<file path="config.mk">
export PLATFORM = asap7
export DESIGN_NAME = id_ex_pipe
export DESIGN_NICKNAME = d
export VERILOG_FILES = /design/src/rtl/id_ex_pkg.sv /design/src/rtl/id_ex_pipe_skid.sv /design/src/rtl/id_ex_pipe.sv
export SDC_FILE = /design/constraint.sdc
export NUM_CORES = 1
export LEC_CHECK = 0
export BUFFER_PORTS_ARGS = -buffer_cell BUFx3_ASAP7_75t_R
export CAP_MARGIN = 20
export CORE_MARGIN = 0.5
export CORE_UTILIZATION = 47
export CORNER = TC
export DETAILED_ROUTE_END_ITERATION = 12
export PLACE_DENSITY = 0.83
export SYNTH_ARGS = -nofsm -noshare
export SYNTH_HDL_FRONTEND = slang
export SYNTH_HIERARCHICAL = 1
export SYNTH_MINIMUM_KEEP_SIZE = 0
export SYNTH_SLANG_ARGS = --single-unit
</file>
<file path="constraint.sdc">
# times in ps, capacitances in fF
create_clock -name reloj -period 245 [get_ports reloj]
set_clock_uncertainty 5 [all_clocks]
set_input_delay 12.25 -clock reloj [delete_from_list [all_inputs] [get_ports reloj]]
set_output_delay 12.25 -clock reloj [all_outputs]
set_load 5 [all_outputs]
</file>
<file path="src/rtl/id_ex_pkg.sv">
// id_ex_pkg: shared constants, field positions and lane layout for the ID/EX pipeline register.
// Contents:
//   CTRL_*_W      control group widths (execute, memory, write-back)
//   ALU_FUN_*     / SEL_ALU_BIT / SEL_REG_BIT: bit positions inside ctrl_EXE
//   lane_bundle_w per-lane payload width for a given data/register width
//   id_ex_lane_t  packed lane layout at the default widths (32-bit data, 5-bit regs)
package id_ex_pkg;

    localparam int unsigned CTRL_EXE_W = 5;
    localparam int unsigned CTRL_MEM_W = 3;
    localparam int unsigned CTRL_WB_W  = 2;

    localparam int unsigned ALU_FUN_LSB = 2;
    localparam int unsigned ALU_FUN_W   = 3;
    localparam int unsigned SEL_ALU_BIT = 1;
    localparam int unsigned SEL_REG_BIT = 0;

    localparam int unsigned DEF_DATA_W = 32;
    localparam int unsigned DEF_REG_W  = 5;

    // Payload bits carried per lane: three control groups, DOA/DOB/imm_ext, rt/rd.
    function automatic int unsigned lane_bundle_w(input int unsigned data_w,
                                                  input int unsigned reg_w);
        return CTRL_EXE_W + CTRL_MEM_W + CTRL_WB_W + 3 * data_w + 2 * reg_w;
    endfunction

    // Field order matches the per-lane packing in id_ex_pipe (ctrl_exe at the MSB end).
    typedef struct packed {
        logic [CTRL_EXE_W-1:0] ctrl_exe;
        logic [CTRL_MEM_W-1:0] ctrl_mem;
        logic [CTRL_WB_W-1:0]  ctrl_wb;
        logic [DEF_DATA_W-1:0] doa;
        logic [DEF_DATA_W-1:0] dob;
        logic [DEF_DATA_W-1:0] imm;
        logic [DEF_REG_W-1:0]  rt;
        logic [DEF_REG_W-1:0]  rd;
    } id_ex_lane_t;

endpackage

</file>
<file path="src/rtl/id_ex_pipe_skid.sv">
// id_ex_skid: generic one-entry skid buffer (payload + valid).
// Ports:
//   clk_i, rst_ni   clock, asynchronous active-low reset
//   clear_i         drop the held entry (highest priority)
//   load_i          capture data_i and mark full
//   drain_i         mark empty (entry consumed this edge)
//   data_i          incoming payload
//   valid_o/data_o  held entry
module id_ex_skid #(
    parameter int unsigned WIDTH = 8
) (
    input  logic             clk_i,
    input  logic             rst_ni,
    input  logic             clear_i,
    input  logic             load_i,
    input  logic             drain_i,
    input  logic [WIDTH-1:0] data_i,
    output logic             valid_o,
    output logic [WIDTH-1:0] data_o
);

    logic             valid_d, valid_q;
    logic [WIDTH-1:0] data_d, data_q;

    always_comb begin
        valid_d = valid_q;
        data_d  = data_q;
        if (clear_i) begin
            valid_d = 1'b0;
        end else if (load_i) begin
            valid_d = 1'b1;
            data_d  = data_i;
        end else if (drain_i) begin
            valid_d = 1'b0;
        end
    end

    always_ff @(posedge clk_i or negedge rst_ni) begin
        if (!rst_ni) begin
            valid_q <= 1'b0;
            data_q  <= '0;
        end else begin
            valid_q <= valid_d;
            data_q  <= data_d;
        end
    end

    assign valid_o = valid_q;
    assign data_o  = data_q;

endmodule

</file>
<file path="src/rtl/id_ex_pipe.sv">
// id_ex_pipe: ID/EX pipeline register for LANES decoded instruction bundles.
// Valid/ready handshake on both sides, per-lane valid, lane kill at capture, whole-bundle flush.
// Build option: define ID_EX_SKID_EN to add a one-entry skid buffer; in_ready then comes
// straight from a flop (no out_ready -> in_ready path). Without it in_ready is combinational.
// Ports:
//   reloj, resetID_n          clock, asynchronous active-low reset
//   in_valid/in_ready         decode-side handshake
//   lane_valid_in, lane_kill  per-lane presence and squash
//   flush                     squash held and incoming bundles
//   ctrl_EXE/MEM/WB, DOA, DOB, imm_ext, rt, rd   per-lane inputs
//   out_valid/out_ready       execute-side handshake
//   lane_valid, ALU_FUN, SEL_ALU, SEL_REG, ctrl_MEM_exe, ctrl_WB_exe,
//   A, DOB_exe, imm_ext_exe, rt_exe, rd_exe      per-lane outputs
module id_ex_pipe
    import id_ex_pkg::*;
#(
    parameter int unsigned LANES  = 2,
    parameter int unsigned DATA_W = 32,
    parameter int unsigned REG_W  = 5
) (
    input  logic                      reloj,
    input  logic                      resetID_n,
    input  logic                      in_valid,
    output logic                      in_ready,
    input  logic [LANES-1:0]          lane_valid_in,
    input  logic [LANES-1:0]          lane_kill,
    input  logic                      flush,
    input  logic [LANES*5-1:0]        ctrl_EXE,
    input  logic [LANES*3-1:0]        ctrl_MEM,
    input  logic [LANES*2-1:0]        ctrl_WB,
    input  logic [LANES*DATA_W-1:0]   DOA,
    input  logic [LANES*DATA_W-1:0]   DOB,
    input  logic [LANES*DATA_W-1:0]   imm_ext,
    input  logic [LANES*REG_W-1:0]    rt,
    input  logic [LANES*REG_W-1:0]    rd,
    output logic                      out_valid,
    input  logic                      out_ready,
    output logic [LANES-1:0]          lane_valid,
    output logic [LANES*3-1:0]        ALU_FUN,
    output logic [LANES-1:0]          SEL_ALU,
    output logic [LANES-1:0]          SEL_REG,
    output logic [LANES*3-1:0]        ctrl_MEM_exe,
    output logic [LANES*2-1:0]        ctrl_WB_exe,
    output logic [LANES*DATA_W-1:0]   A,
    output logic [LANES*DATA_W-1:0]   DOB_exe,
    output logic [LANES*DATA_W-1:0]   imm_ext_exe,
    output logic [LANES*REG_W-1:0]    rt_exe,
    output logic [LANES*REG_W-1:0]    rd_exe
);

    localparam int unsigned LANE_W = lane_bundle_w(DATA_W, REG_W);
    // Lane mask sits above the lane payloads.
    localparam int unsigned PAY_W  = LANES * LANE_W + LANES;

    // Field offsets inside one lane, LSB first.
    localparam int unsigned O_RT  = REG_W;
    localparam int unsigned O_IMM = 2 * REG_W;
    localparam int unsigned O_DOB = O_IMM + DATA_W;
    localparam int unsigned O_DOA = O_DOB + DATA_W;
    localparam int unsigned O_WB  = O_DOA + DATA_W;
    localparam int unsigned O_MEM = O_WB + CTRL_WB_W;
    localparam int unsigned O_EXE = O_MEM + CTRL_MEM_W;

    logic [LANES-1:0] cap_mask;
    logic [PAY_W-1:0] in_pay;
    logic             store;
    logic             tx;
    logic             main_valid_d, main_valid_q;
    logic [PAY_W-1:0] main_pay_d, main_pay_q;

    assign cap_mask = lane_valid_in & ~lane_kill;
    // An all-killed bundle completes the handshake but is never stored.
    assign store    = in_valid & in_ready & ~flush & (|cap_mask);
    assign tx       = main_valid_q & out_ready & ~flush;

    assign in_pay[PAY_W-1 -: LANES] = cap_mask;
    for (genvar i = 0; i < LANES; i++) begin : g_pack
        assign in_pay[i*LANE_W +: LANE_W] = {ctrl_EXE[i*CTRL_EXE_W +: CTRL_EXE_W],
                                             ctrl_MEM[i*CTRL_MEM_W +: CTRL_MEM_W],
                                             ctrl_WB[i*CTRL_WB_W +: CTRL_WB_W],
                                             DOA[i*DATA_W +: DATA_W],
                                             DOB[i*DATA_W +: DATA_W],
                                             imm_ext[i*DATA_W +: DATA_W],
                                             rt[i*REG_W +: REG_W],
                                             rd[i*REG_W +: REG_W]};
    end

`ifdef ID_EX_SKID_EN
    logic             skid_valid;
    logic [PAY_W-1:0] skid_pay;
    logic             skid_load;
    logic             skid_drain;

    // Main is busy and not emptying: park the new bundle.
    assign skid_load  = store & main_valid_q & ~tx;
    assign skid_drain = tx & skid_valid;

    id_ex_skid #(
        .WIDTH (PAY_W)
    ) u_skid (
        .clk_i   (reloj),
        .rst_ni  (resetID_n),
        .clear_i (flush),
        .load_i  (skid_load),
        .drain_i (skid_drain),
        .data_i  (in_pay),
        .valid_o (skid_valid),
        .data_o  (skid_pay)
    );

    // Pure inversion of the skid valid flop.
    assign in_ready = ~skid_valid;

    always_comb begin
        main_valid_d = main_valid_q;
        main_pay_d   = main_pay_q;
        if (flush) begin
            main_valid_d = 1'b0;
        end else if (tx && skid_valid) begin
            main_pay_d   = skid_pay;
        end else if (store && (!main_valid_q || tx)) begin
            main_valid_d = 1'b1;
            main_pay_d   = in_pay;
        end else if (tx) begin
            main_valid_d = 1'b0;
        end
    end
`else
    assign in_ready = ~main_valid_q | out_ready;

    always_comb begin
        main_valid_d = main_valid_q;
        main_pay_d   = main_pay_q;
        if (flush) begin
            main_valid_d = 1'b0;
        end else if (store) begin
            main_valid_d = 1'b1;
            main_pay_d   = in_pay;
        end else if (tx) begin
            main_valid_d = 1'b0;
        end
    end
`endif

    always_ff @(posedge reloj or negedge resetID_n) begin
        if (!resetID_n) begin
            main_valid_q <= 1'b0;
            main_pay_q   <= '0;
        end else begin
            main_valid_q <= main_valid_d;
            main_pay_q   <= main_pay_d;
        end
    end

    assign out_valid  = main_valid_q;
    assign lane_valid = main_pay_q[PAY_W-1 -: LANES] & {LANES{main_valid_q}};

    for (genvar i = 0; i < LANES; i++) begin : g_lane
        localparam int unsigned B = i * LANE_W;
        assign rd_exe[i*REG_W +: REG_W]        = main_pay_q[B +: REG_W];
        assign rt_exe[i*REG_W +: REG_W]        = main_pay_q[B+O_RT +: REG_W];
        assign imm_ext_exe[i*DATA_W +: DATA_W] = main_pay_q[B+O_IMM +: DATA_W];
        assign DOB_exe[i*DATA_W +: DATA_W]     = main_pay_q[B+O_DOB +: DATA_W];
        assign A[i*DATA_W +: DATA_W]           = main_pay_q[B+O_DOA +: DATA_W];
        assign ALU_FUN[i*ALU_FUN_W +: ALU_FUN_W] =
            main_pay_q[B+O_EXE+ALU_FUN_LSB +: ALU_FUN_W];
        assign SEL_ALU[i] = main_pay_q[B+O_EXE+SEL_ALU_BIT];
        assign SEL_REG[i] = main_pay_q[B+O_EXE+SEL_REG_BIT];
        // Bubble lanes must not write memory or the register file.
        assign ctrl_MEM_exe[i*CTRL_MEM_W +: CTRL_MEM_W] =
            main_pay_q[B+O_MEM +: CTRL_MEM_W] & {CTRL_MEM_W{lane_valid[i]}};
        assign ctrl_WB_exe[i*CTRL_WB_W +: CTRL_WB_W] =
            main_pay_q[B+O_WB +: CTRL_WB_W] & {CTRL_WB_W{lane_valid[i]}};
    end

endmodule

</file>
-- Yosys cells after proc, flatten, opt, wreduce, memory -nomap -nowiden
Index checks and enable logic that the tools add are counted.
Widths: inputs -> output; s select.
- mux-type cells: 3
- reductions and logical operators: 3
- bitwise logic cells: 15
- operators by type and width (kind ; number):
    $and 2x2->2 ; 4
    $and 3x3->3 ; 2
    $and 1x1->1 ; 5
    $mux 1 ; 3
    $reduce_bool 3->1 ; 1
    $not 1->1 ; 2
    $not 2->2 ; 1
    $reduce_and 2->1 ; 1
    $reduce_or 2->1 ; 1
    $or 1x1->1 ; 1
- logic and storage cells: 23
- register bits: 235
- output and inout port bits: 236
- bits of input ports: 241

-- Logic depth before layout (Yosys ltp)
Gate-level depths: netlist of run 1.
- depth after elaboration: 7
- depth in mapped cells: 8
- mapped depth without buffers: 4

-- Worst setup path after synthesis of run 1
Ideal clock, no wire load.
- path type: register to register
- start: register main_valid_q, in the netlist out_valid
- end: register main_pay_q[134]
- cell stages (with the launch flop): 8
- data arrival time: 243.1 ps
- path buffers: 3
- clock period less this slack: 266.9 ps
- setup slack: -21.9 ps
- setup time: 18.8 ps
- cells stage by stage: DFFASRHQNx1 OR2x2 BUFx6f AND3x4 NAND2x2 BUFx6f BUFx2 AO21x2
- longest elaborated chain between the ends: 6
- ends and longest elaborated chain (element ; RTL line ; text):
    from (decl) ; id_ex_pipe.sv:68 ; logic main_valid_d, main_valid_q;
    from (signal assigned) ; id_ex_pipe.sv:150 ; main_valid_q <= main_valid_d;
    $not 1->1 ; id_ex_pipe.sv:129 ; assign in_ready = ~main_valid_q | out_ready;
    $or 1x1->1 ; id_ex_pipe.sv:129 ;
    via in_ready ; id_ex_pipe.sv:24 ; output logic in_ready,
    $and 1x1->1 (3 in series) ; id_ex_pipe.sv:73 ; assign store = in_valid & in_ready & ~flush & (|cap_mask);
    $reduce_and 2->1 (no line) ; n/a ;
    to (signal assigned) ; id_ex_pipe.sv:151 ; main_pay_q <= main_pay_d;
    to (decl) ; id_ex_pipe.sv:69 ; logic [PAY_W-1:0] main_pay_d, main_pay_q;
The timed path passes the listed nets, and every way through them passes these cells.
A chain may end at the register's enable or synchronous reset.

-- Final worst setup path of run 1
- start: register main_valid_q, in the netlist out_valid
- end: output port ctrl_MEM_exe[0]
- longest elaborated chain between the ends: 2
- ends and longest elaborated chain (element ; RTL line ; text):
    $and 2x2->2 ; id_ex_pipe.sv:156 ; assign lane_valid = main_pay_q[PAY_W-1 -: LANES] & {LANES{main_valid_q}};
    $and 3x3->3 ; id_ex_pipe.sv:171 ; main_pay_q[B+O_MEM +: CTRL_MEM_W] & {CTRL_MEM_W{lane_valid[i]}};
    to (decl) ; id_ex_pipe.sv:42 ; output logic [LANES*3-1:0] ctrl_MEM_exe,
Every way passes these cells.

==> flow_summary.yaml, run 1 <==
status:
  status: "complete, but fails checks"
  violations: "negative hold slack, negative setup slack"
yosys:
  yosys_warnings: 32
  ys_seq_elements: 235
  synthCells: 1252
  synth_compound_area_share_pct: 14.12
  ys_seq_area_share_pct: 53.00
  avgSynthCellArea_um2: 0.1342
  synth_fa_ha_area_share_pct: 0
  synthSimpleGateAreaFrac_pct: 12.64
  synth_area_um2: 168.1
  synth_comb_area_leader: "buffers and inverters"
  ys_types: 19
  synthXorXnorAreaFrac_pct: 0
sta:
  period_share_pct: 118.3
  max_clock_freq_ghz: 3.449
  whs_ps: -37.11
  period_needed_ps: 289.9
  setup_viol: 246
  max_slew_margin_pct: 15.33
  hold_violations: 68
  rsz0062_at_grt: "true"
  final-max-slew-violation-count: 0
  worstMarginPinSlew_ps: 271.0
  fin_ws_ps: -44.94
detailed_routing:
  vias_per_cell: 6.853
  first_pass_iters: 4
  postRouteAntennaNets: 0
  route.detailed.drc: 0
  via_count: 19460
  drt-total-wl_um: 7706
  wl_per_cell_um: 2.714
  drtIter0Drc: 537
die:
  die_x_um: 19.91
  dieHeight_um: 19.91
  io-pin-count: 477
  rows: 69
  die-area_um2: 396.4
  start_util_pct: 47.87
  design.core.area_um2: 351.1
clock_network:
  clk-insertion-delay-late_ps: 102
  cts_tree: "done"
  path_clk_slew_ps: 15
  root_buffer: "BUFx4"
  clock_sinks: 235
  htreeDepth: 1
  cts_buffers: 28
  clockBufferDepth: 3
run:
  maxCapViolCount: 0
power:
  ir_drop_mv: 5.441
  cellPowerDensity_nw_per_um2: 14360
  total_power_mw: 4.272
  p_leak_nw: 266.3
grt:
  grt_pass1_wl_um: 8167
  grt_usage_pct: 16.59
  gr-total-overflow: 0
  grt_max_degree: 87
  grt_pass1_vias: 15020
hold_path:
  min_path_type: "in2reg"
finish:
  final_common_cell: "BUFx2"
  antennaDiodeCount: 0
  drive_gt1_share_pct: 61.35
  finalNonFillerCells: 2839
  fill_cells: 944
  layout_common_cells: "BUFx2 (869), BUFx3 (483), DFFASRHQNx1 (235), TIEHIx1 (235), INVx1 (227)"
  ff_latch_area_um2: 89.08
  multiInputGateArea_um2: 45.97
  area_delta_synth_final_pct: 76.99
  layout.nets: 2924
  final_core_util_pct: 84.73
place:
  placement.io_buffers: 476
  place_congestion: 0.6068
  place_inst: 1851
  hpwlAfterDp_um: 3086
  dp_slack_ps: -10.19
critical_path:
  cp-start-kind: "flop"
  path_class: "reg2out"
  crit_fanout: 6
  worstPathRequired_ps: 228
  worstSetupEndpointType: "output pin"
  cp_data_arrival_time_ps: 273
-- logic make-up after synthesis --
kind of cell           after synthesis
DFF                                235
other                                1
and+or+nand+nor                    240
AOI/OAI and AO/OA                  246
buffers and inverters              530
-- stage by stage --
step,cell area (um2),hold WS (ps),setup TNS [ps]
detailed placement,206.8,13.52,-241.8
CTS,254.9,-63.08,-1876
global route,297.5,-40.26,-5164
floorplan,178.8,-13.91,-2708
global placement,206.8,12.39,-110.9
finish,297.5,-37.11,-4408
-- area by class of cell --
class / instances / share of cell area (%)
inverter: 229 / 3.382
clock buffer: 45 / 2.421
sequential: 235 / 29.95
clock inverter: 3 / 0.07352
multi-input combinational: 487 / 15.45
tie: 235 / 3.455
timing repair buffer: 1467 / 43.92
tap: 138 / 1.353
-- critical path: stages (launching register included) --
cell,delay [ps]
DFFASRHQNx1,61
BUFx3,27
OR2x6,35
NOR2x1,16
BUFx3,26
-- synth_stat cells --
| master | n | area (um2) |
|---|---|---|
| AO22x1 | 1 | 0.1312 |
| AO21x2 | 125 | 12.76 |
| BUFx12f | 3 | 0.7873 |
| AND3x4 | 1 | 0.2041 |
| BUFx2 | 271 | 19.76 |
| DFFASRHQNx1 | 235 | 89.08 |
| BUFx3 | 9 | 0.7873 |
| BUFx6f | 18 | 2.624 |
| OR2x2 | 3 | 0.2624 |
| OAI21x1 | 2 | 0.2333 |
| NAND3x1 | 1 | 0.1604 |
| AND3x1 | 223 | 19.51 |
| NOR2x1 | 10 | 0.8748 |
| AND2x2 | 1 | 0.08748 |
| TIEHIx1 | 1 | 0.04374 |
| AOI21x1 | 10 | 1.166 |
| NAND2x2 | 1 | 0.1458 |
| AO21x1 | 108 | 9.448 |
| INVx1 | 229 | 10.02 |
-- state kept, by name, summed over array words and instances (netlist names) --
name and count:
out_valid 1, main_pay_q 234
-- final timing paths --
check / startpoint / endpoint / slack, ps / cells past startpoint
max: out_valid / ctrl_MEM_exe[0] / -45 / 4
min reg2reg: main_pay_q[233] / main_pay_q[233] / 57 / 1
max reg2reg: out_valid / main_pay_q[139] / -30 / 8
min: out_ready / out_valid / -37 / 5
min in group asynchronous: resetID_n / main_pay_q[118] / 18 / 8
max in group asynchronous: resetID_n / main_pay_q[176] / 75 / 9
-- power breakdown --
part           internal [mW]  leakage (nW)  total (mW)  switching (mW)
combinational          0.872           217        1.91            1.04
sequential              1.25          39.6        1.36           0.108
clock                  0.559          9.90       0.995           0.436
total                   2.69           266        4.27            1.59
-- per-layer routing --
layer | share of wire, % | GRT usage (%) | routed length, um | up-vias
M1 | - | - | - | 6340
M2 | 22 | 33.72 | 1724 | 9824
M3 | 52 | 36.38 | 3985 | 2633
M4 | 16 | 4.673 | 1223 | 654
M5 | 9.9 | 6.295 | 766 | 2
M6 | 0 | 0 | 0 | 2
M7 | 0.078 | 0 | 6 | -
-- repair_timing --
item | 4_1_cts | 5_1_grt
cloned | 29 | 26
pin swaps | 166 | 116
setup endpoints to repair | 175 | 249
hold buffers | 390 | 475
setup buffers | 13 | 29
hold endpoints to repair | 470 | 235
Note: power is estimated with default switching activity, not from simulation.
==> inputs of run 2 (changes only) <==
--- a/config.mk
+++ b/config.mk
@@ -10,6 +10,7 @@
 export CORE_MARGIN = 0.5
 export CORE_UTILIZATION = 47
 export CORNER = TC
+export CTS_BUF_LIST = BUFx4_ASAP7_75t_R BUFx8_ASAP7_75t_R BUFx16f_ASAP7_75t_R
 export DETAILED_ROUTE_END_ITERATION = 12
 export PLACE_DENSITY = 0.83
 export SYNTH_ARGS = -nofsm -noshare
==> run 2 against run 1 <==
  * The run still ends with negative hold slack, negative setup slack unresolved
  * Sequential power is essentially flat
  * Via count grew 1.9%
  * Core utilization grew 0.39 points
  * Clock power shrank 1%
  * Critical path type unchanged
  * Critical endpoint is now ctrl_MEM_exe[5]
  * Largest power group unchanged
  * Highest routed layer unchanged
==> flow_summary.yaml, run 2 (synthesized netlist as in run 1, its figures left out) <==
power:
  ir_drop_mv: 5.006
  p_leak_nw: 269.5
  total_power_mw: 4.278
  cellPowerDensity_nw_per_um2: 14310
place:
  placement.io_buffers: 476
  place_area_um2: 206.8
  place_congestion: 0.6068
  hpwlAfterDp_um: 3086
grt:
  gr-total-overflow: 0
  grt_pass1_wl_um: 7997
  grt_pass1_vias: 14830
  grt_usage_pct: 16.13
  grt_max_degree: 87
die:
  io-pin-count: 477
  die_x_um: 19.91
  dieHeight_um: 19.91
  start_util_pct: 47.87
  rows: 69
  design.core.area_um2: 351.1
  die-area_um2: 396.4
sta:
  max_slew_margin_pct: 18.17
  period_share_pct: 117.7
  hold_violations: 60
  rsz0062_at_grt: "true"
  final-max-slew-violation-count: 0
  period_needed_ps: 288.3
  setup_viol: 248
  worstMarginPinSlew_ps: 261.9
  whs_ps: -47.97
  fin_ws_ps: -43.28
  max_clock_freq_ghz: 3.469
detailed_routing:
  wl_per_cell_um: 2.768
  route.detailed.drc: 0
  vias_per_cell: 6.984
  drt-total-wl_um: 7859
  via_count: 19830
  drtIter0Drc: 489
  postRouteAntennaNets: 0
  first_pass_iters: 4
critical_path:
  worstPathRequired_ps: 228
  max_stage_delay_ps: 63
  crit_fanout: 6
  cp-start-kind: "flop"
  slowest_stage: "DFFASRHQNx1"
  crit_top_cell: "BUFx3"
  worstPathCellList: "BUFx3, OR2x6, NOR2x1, BUFx3"
  worstSetupEndpointType: "output pin"
  path_class: "reg2out"
  cp_data_arrival_time_ps: 271
clock_network:
  path_clk_slew_ps: 15
  clock_sinks: 235
  clockBufferDepth: 3
  clk-insertion-delay-late_ps: 101
  cts_buffers: 28
  cts_tree: "done"
  htreeDepth: 1
  root_buffer: "BUFx4"
finish:
  final_core_util_pct: 85.12
  largest_reg_flops: 234
  layout_common_cells: "BUFx2 (864), BUFx3 (476), DFFASRHQNx1 (235), TIEHIx1 (235), INVx1 (226)"
  antennaDiodeCount: 0
  layout.nets: 2924
  finalInstanceArea_um2: 298.9
  drive_gt1_share_pct: 61.50
  final_common_cell: "BUFx2"
  area_delta_synth_final_pct: 77.81
  top_register: "main_pay_q"
hold_path:
  min_path_type: "in2reg"
status:
  status: "complete, but fails checks"
  violations: "negative hold slack, negative setup slack"
run:
  maxCapViolCount: 0
-- run 2: cell types whose count changed in the layout (fill, tap and decap cells not counted), moves of 2 or more --
cell / change
BUFx12f: +8
BUFx10: -2
BUFx3: -7
BUFx4: +5
NOR2x2: +4
BUFx4f: -2
BUFx2: -5
INVx2: +3
NOR2x1: -4
-- run 2: layer usage --
| layer | vias to the layer above | share of wire, % | wire, um | track usage [%] |
|---|---|---|---|---|
| M4 | 675 | 15 | 1205 | 4.683 |
| M5 | 9 | 9.3 | 734 | 5.548 |
| M7 | - | 0.076 | 6 | 0 |
| M3 | 2730 | 53 | 4150 | 35.76 |
| M2 | 10070 | 22 | 1754 | 32.67 |
| M6 | 5 | 0.089 | 7 | 0 |
| M1 | 6340 | - | - | - |
-- run 2: cell type report --
| cell class | instances | area (um2) |
|---|---|---|
| tap | 138 | 4.024 |
| timing repair buffer | 1467 | 132.0 |
| multi-input combinational | 487 | 46.09 |
| fill | 924 | 52.24 |
| inverter | 229 | 10.07 |
| tie | 235 | 10.28 |
| sequential | 235 | 89.08 |
| clock buffer | 43 | 6.940 |
| clock inverter | 5 | 0.3353 |
-- run 2: worst max-delay path, delay by kind of cell, from the launching register on --
family                 cells  cell delay (ps)
buffers and inverters      2               54
DFF                        1               63
and+or+nand+nor            2               49
-- run 2: report_power, final --
group	internal (mW)	switching, mW
Combinational	0.880	1.05
Clock	0.543	0.441
Sequential	1.25	0.110
Total	2.68	1.60
-- run 2: stage by stage --
stage	instances	hold slack [ps]	setup TNS [ps]	worst slack [ps]
2_1_floorplan	1486	-13.91	-2708	-14.74
3_3_place_gp	1851	12.39	-110.9	-4.301
3_5_place_dp	1851	13.52	-241.8	-10.19
4_1_cts	2329	-63.08	-1990	-32.34
5_1_grt	2839	-50.56	-7049	-47.50
6_report	2839	-47.97	-6139	-43.28
-- run 2: repair_timing --
action,4_1_cts,5_1_grt
endpoints found under the hold margin,470,235
pin swaps,151,164
setup endpoints to repair,175,249
gates cloned,25,27
hold buffers,390,475
setup buffers,15,20
-- run 2: worst paths after layout --
kind | cells past startpoint | slack (ps) | from | endpoint
setup / recovery | 4 | -43 | out_valid | ctrl_MEM_exe[5]
hold / removal | 4 | -48 | out_ready | out_valid
setup reg to reg | 8 | -37 | out_valid | main_pay_q[171]
hold reg to reg | 1 | 60 | main_pay_q[233] | main_pay_q[233]
max in group asynchronous | 9 | 72 | resetID_n | main_pay_q[176]
min in group asynchronous | 8 | 18 | resetID_n | main_pay_q[82]
==> inputs of run 3 (changes only) <==
--- a/config.mk
+++ b/config.mk
@@ -7,12 +7,16 @@
 export LEC_CHECK = 0
 export BUFFER_PORTS_ARGS = -buffer_cell BUFx3_ASAP7_75t_R
 export CAP_MARGIN = 20
+export CELL_PAD_IN_SITES_DETAIL_PLACEMENT = 1
+export CELL_PAD_IN_SITES_GLOBAL_PLACEMENT = 1
 export CORE_MARGIN = 0.5
-export CORE_UTILIZATION = 47
+export CORE_UTILIZATION = 35
 export CORNER = TC
 export CTS_BUF_LIST = BUFx4_ASAP7_75t_R BUFx8_ASAP7_75t_R BUFx16f_ASAP7_75t_R
 export DETAILED_ROUTE_END_ITERATION = 12
-export PLACE_DENSITY = 0.83
+export PLACE_DENSITY = 0.82
+export RECOVER_POWER = 25
+export SETUP_SLACK_MARGIN = 10.0
 export SYNTH_ARGS = -nofsm -noshare
 export SYNTH_HDL_FRONTEND = slang
 export SYNTH_HIERARCHICAL = 1
==> run 3 against run 2 <==
  * The run ends with negative setup slack unresolved
  * Sequential share of layout area increased by 2.8 points
  * Count of clock-buffer cells in the layout decreased by 23
  * Critical path depth increased by 3
  * First-iteration DRC count decreased by 12%
  * Total power decreased by 6.3%
  * Die area increased by 32%
  * Core utilization decreased by 28 points
  * Critical endpoint is now main_pay_q[155]
  * Largest cell class unchanged
  * Highest routed layer unchanged
==> flow_summary.yaml, run 3 (synthesized netlist as in run 1, its figures left out) <==
detailed_routing:
  first_pass_iters: 4
  wl_per_cell_um: 2.773
  via_count: 17510
  postRouteAntennaNets: 0
  drt-total-wl_um: 7363
  route.detailed.drc: 0
  drtIter0Drc: 432
  vias_per_cell: 6.594
grt:
  gr-total-overflow: 0
  grt_max_degree: 51
  grt_pass1_vias: 14770
  grt_pass1_wl_um: 8491
  grt_usage_pct: 12.67
clock_network:
  path_clk_slew_ps: 19
  clockBufferDepth: 3
  htreeDepth: 1
  cts_tree: "done"
  clock_sinks: 235
  clk-insertion-delay-late_ps: 82
  cts_buffers: 15
  root_buffer: "BUFx8"
finish:
  layout_common_cells: "BUFx2 (745), BUFx3 (484), DFFASRHQNx1 (235), TIEHIx1 (235), INVx1 (229)"
  ff_latch_area_um2: 89.08
  finalNonFillerCells: 2655
  layout.nets: 2726
  antennaDiodeCount: 0
  final_core_util_pct: 57.11
  largest_reg_flops: 234
  drive_gt1_share_pct: 57.84
  multiInputGateArea_um2: 45.36
  fill_cells: 3636
  area_delta_synth_final_pct: 62.53
  final_common_cell: "BUFx2"
  top_register: "main_pay_q"
power:
  p_clk_share_pct: 21.2
  p_int_mw: 2.490
  total_power_mw: 4.006
  ir_drop_mv: 11.91
  cellPowerDensity_nw_per_um2: 14670
  combinationalPowerShare_pct: 44.9
  power_switching_mw: 1.516
  swShare_pct: 37.84
  power_frac_seq_pct: 33.9
  p_leak_nw: 225.4
critical_path:
  rrSetupSlack_ps: -22
  path_class: "reg2reg"
  r2r_end: "main_pay_q[155]"
  r2r_cells: 7
  crit_fanout: 17
  worstSetupEndpointType: "flop"
  cp_data_arrival_time_ps: 323
  r2r-start: "out_valid"
  worstPathRequired_ps: 301
  cp-start-kind: "flop"
sta:
  max_slew_margin_pct: 20.04
  rsz0062_at_grt: "true"
  final-max-slew-violation-count: 0
  setup_viol: 236
  period_share_pct: 109.0
  whs_ps: 6.740
  period_needed_ps: 267.0
  max_clock_freq_ghz: 3.745
  fin_ws_ps: -22.01
  setup-tns-final_ps: -2997
  worstMarginPinSlew_ps: 255.9
  hold_violations: 0
die:
  dieHeight_um: 22.91
  io-pin-count: 477
  start_util_pct: 35.14
  die_x_um: 22.91
  rows: 81
  die-area_um2: 525.1
  design.core.area_um2: 478.3
place:
  placement.io_buffers: 476
  hpwlAfterDp_um: 3316
  place_inst: 1880
  place_congestion: 0.5774
run:
  maxCapViolCount: 0
hold_path:
  holdPathStages: 6
  min_path_type: "in2reg"
  hp-start: "DOA[46]"
  holdPathEnd: "main_pay_q[204]"
status:
  status: "complete, but fails checks"
  violations: "negative setup slack"
==> run 3: what timing repair did <==
action / CTS / global route
setup buffers: 5 / 2
gates resized for setup: 50 / 15
cloned: 6 / 3
setup endpoints to repair: 240 / 244
hold buffers: 385 / 349
endpoints found under the hold margin: 470 / 234
pin swaps: 67 / 40
==> run 3: cell type report <==
class	count	area share (%)
Sequential cell	235	32.61
Clock inverter	5	0.2295
Tie cell	235	3.763
Timing Repair Buffer	1283	39.55
Tap cell	162	1.729
Multi-Input combinational cell	486	16.60
Inverter	229	3.667
Clock buffer	20	1.841
==> run 3: worst max-delay path by stage <==
stage | startpoint | end | slack [ps]
3_3_place_gp | out_valid | main_pay_q[198] | -4
3_5_place_dp | out_valid | main_pay_q[39] | -8
6_report | out_valid | main_pay_q[155] | -22
5_1_grt | out_valid | main_pay_q[155] | -27
4_1_cts | out_valid | ctrl_MEM_exe[4] | -20
2_1_floorplan | out_valid | main_pay_q[100] | -15
==> run 3: power by group through the flow <==
stage	Sequential (mW)	Combinational [mW]	Clock, mW
after detailed placement	1.36	1.48	0
after global routing	1.37	1.84	0.881
after global placement	1.35	1.47	0
final	1.36	1.80	0.849
after floorplan	1.34	1.17	0
after CTS	1.34	1.62	0.853
==> run 3: per-layer routing <==
layer | GRT usage, % | up-vias | routed length (um)
M7 | 0 | - | 6
M6 | 0 | 4 | 0
M5 | 4.079 | 4 | 394
M4 | 3.961 | 378 | 750
M3 | 28.09 | 1629 | 4042
M2 | 25.52 | 9559 | 2168
M1 | - | 5933 | -
==> run 3: critical path, cell delays in order, from the launching register on <==
cell and delay (ps):
DFFASRHQNx1 60, OR2x2 27, AND3x4 34, BUFx6f 21, BUFx12f 19, BUFx12f 24
AND3x1 29, AO21x2 20
==> run 3: stage by stage <==
step | worst slack [ps] | instance area (um2)
6_report | -22.01 | 273.2
5_1_grt | -26.61 | 273.2
4_1_cts | -19.58 | 247.0
3_5_place_dp | -8.412 | 208.4
3_3_place_gp | -4.106 | 208.4
2_1_floorplan | -14.74 | 178.8
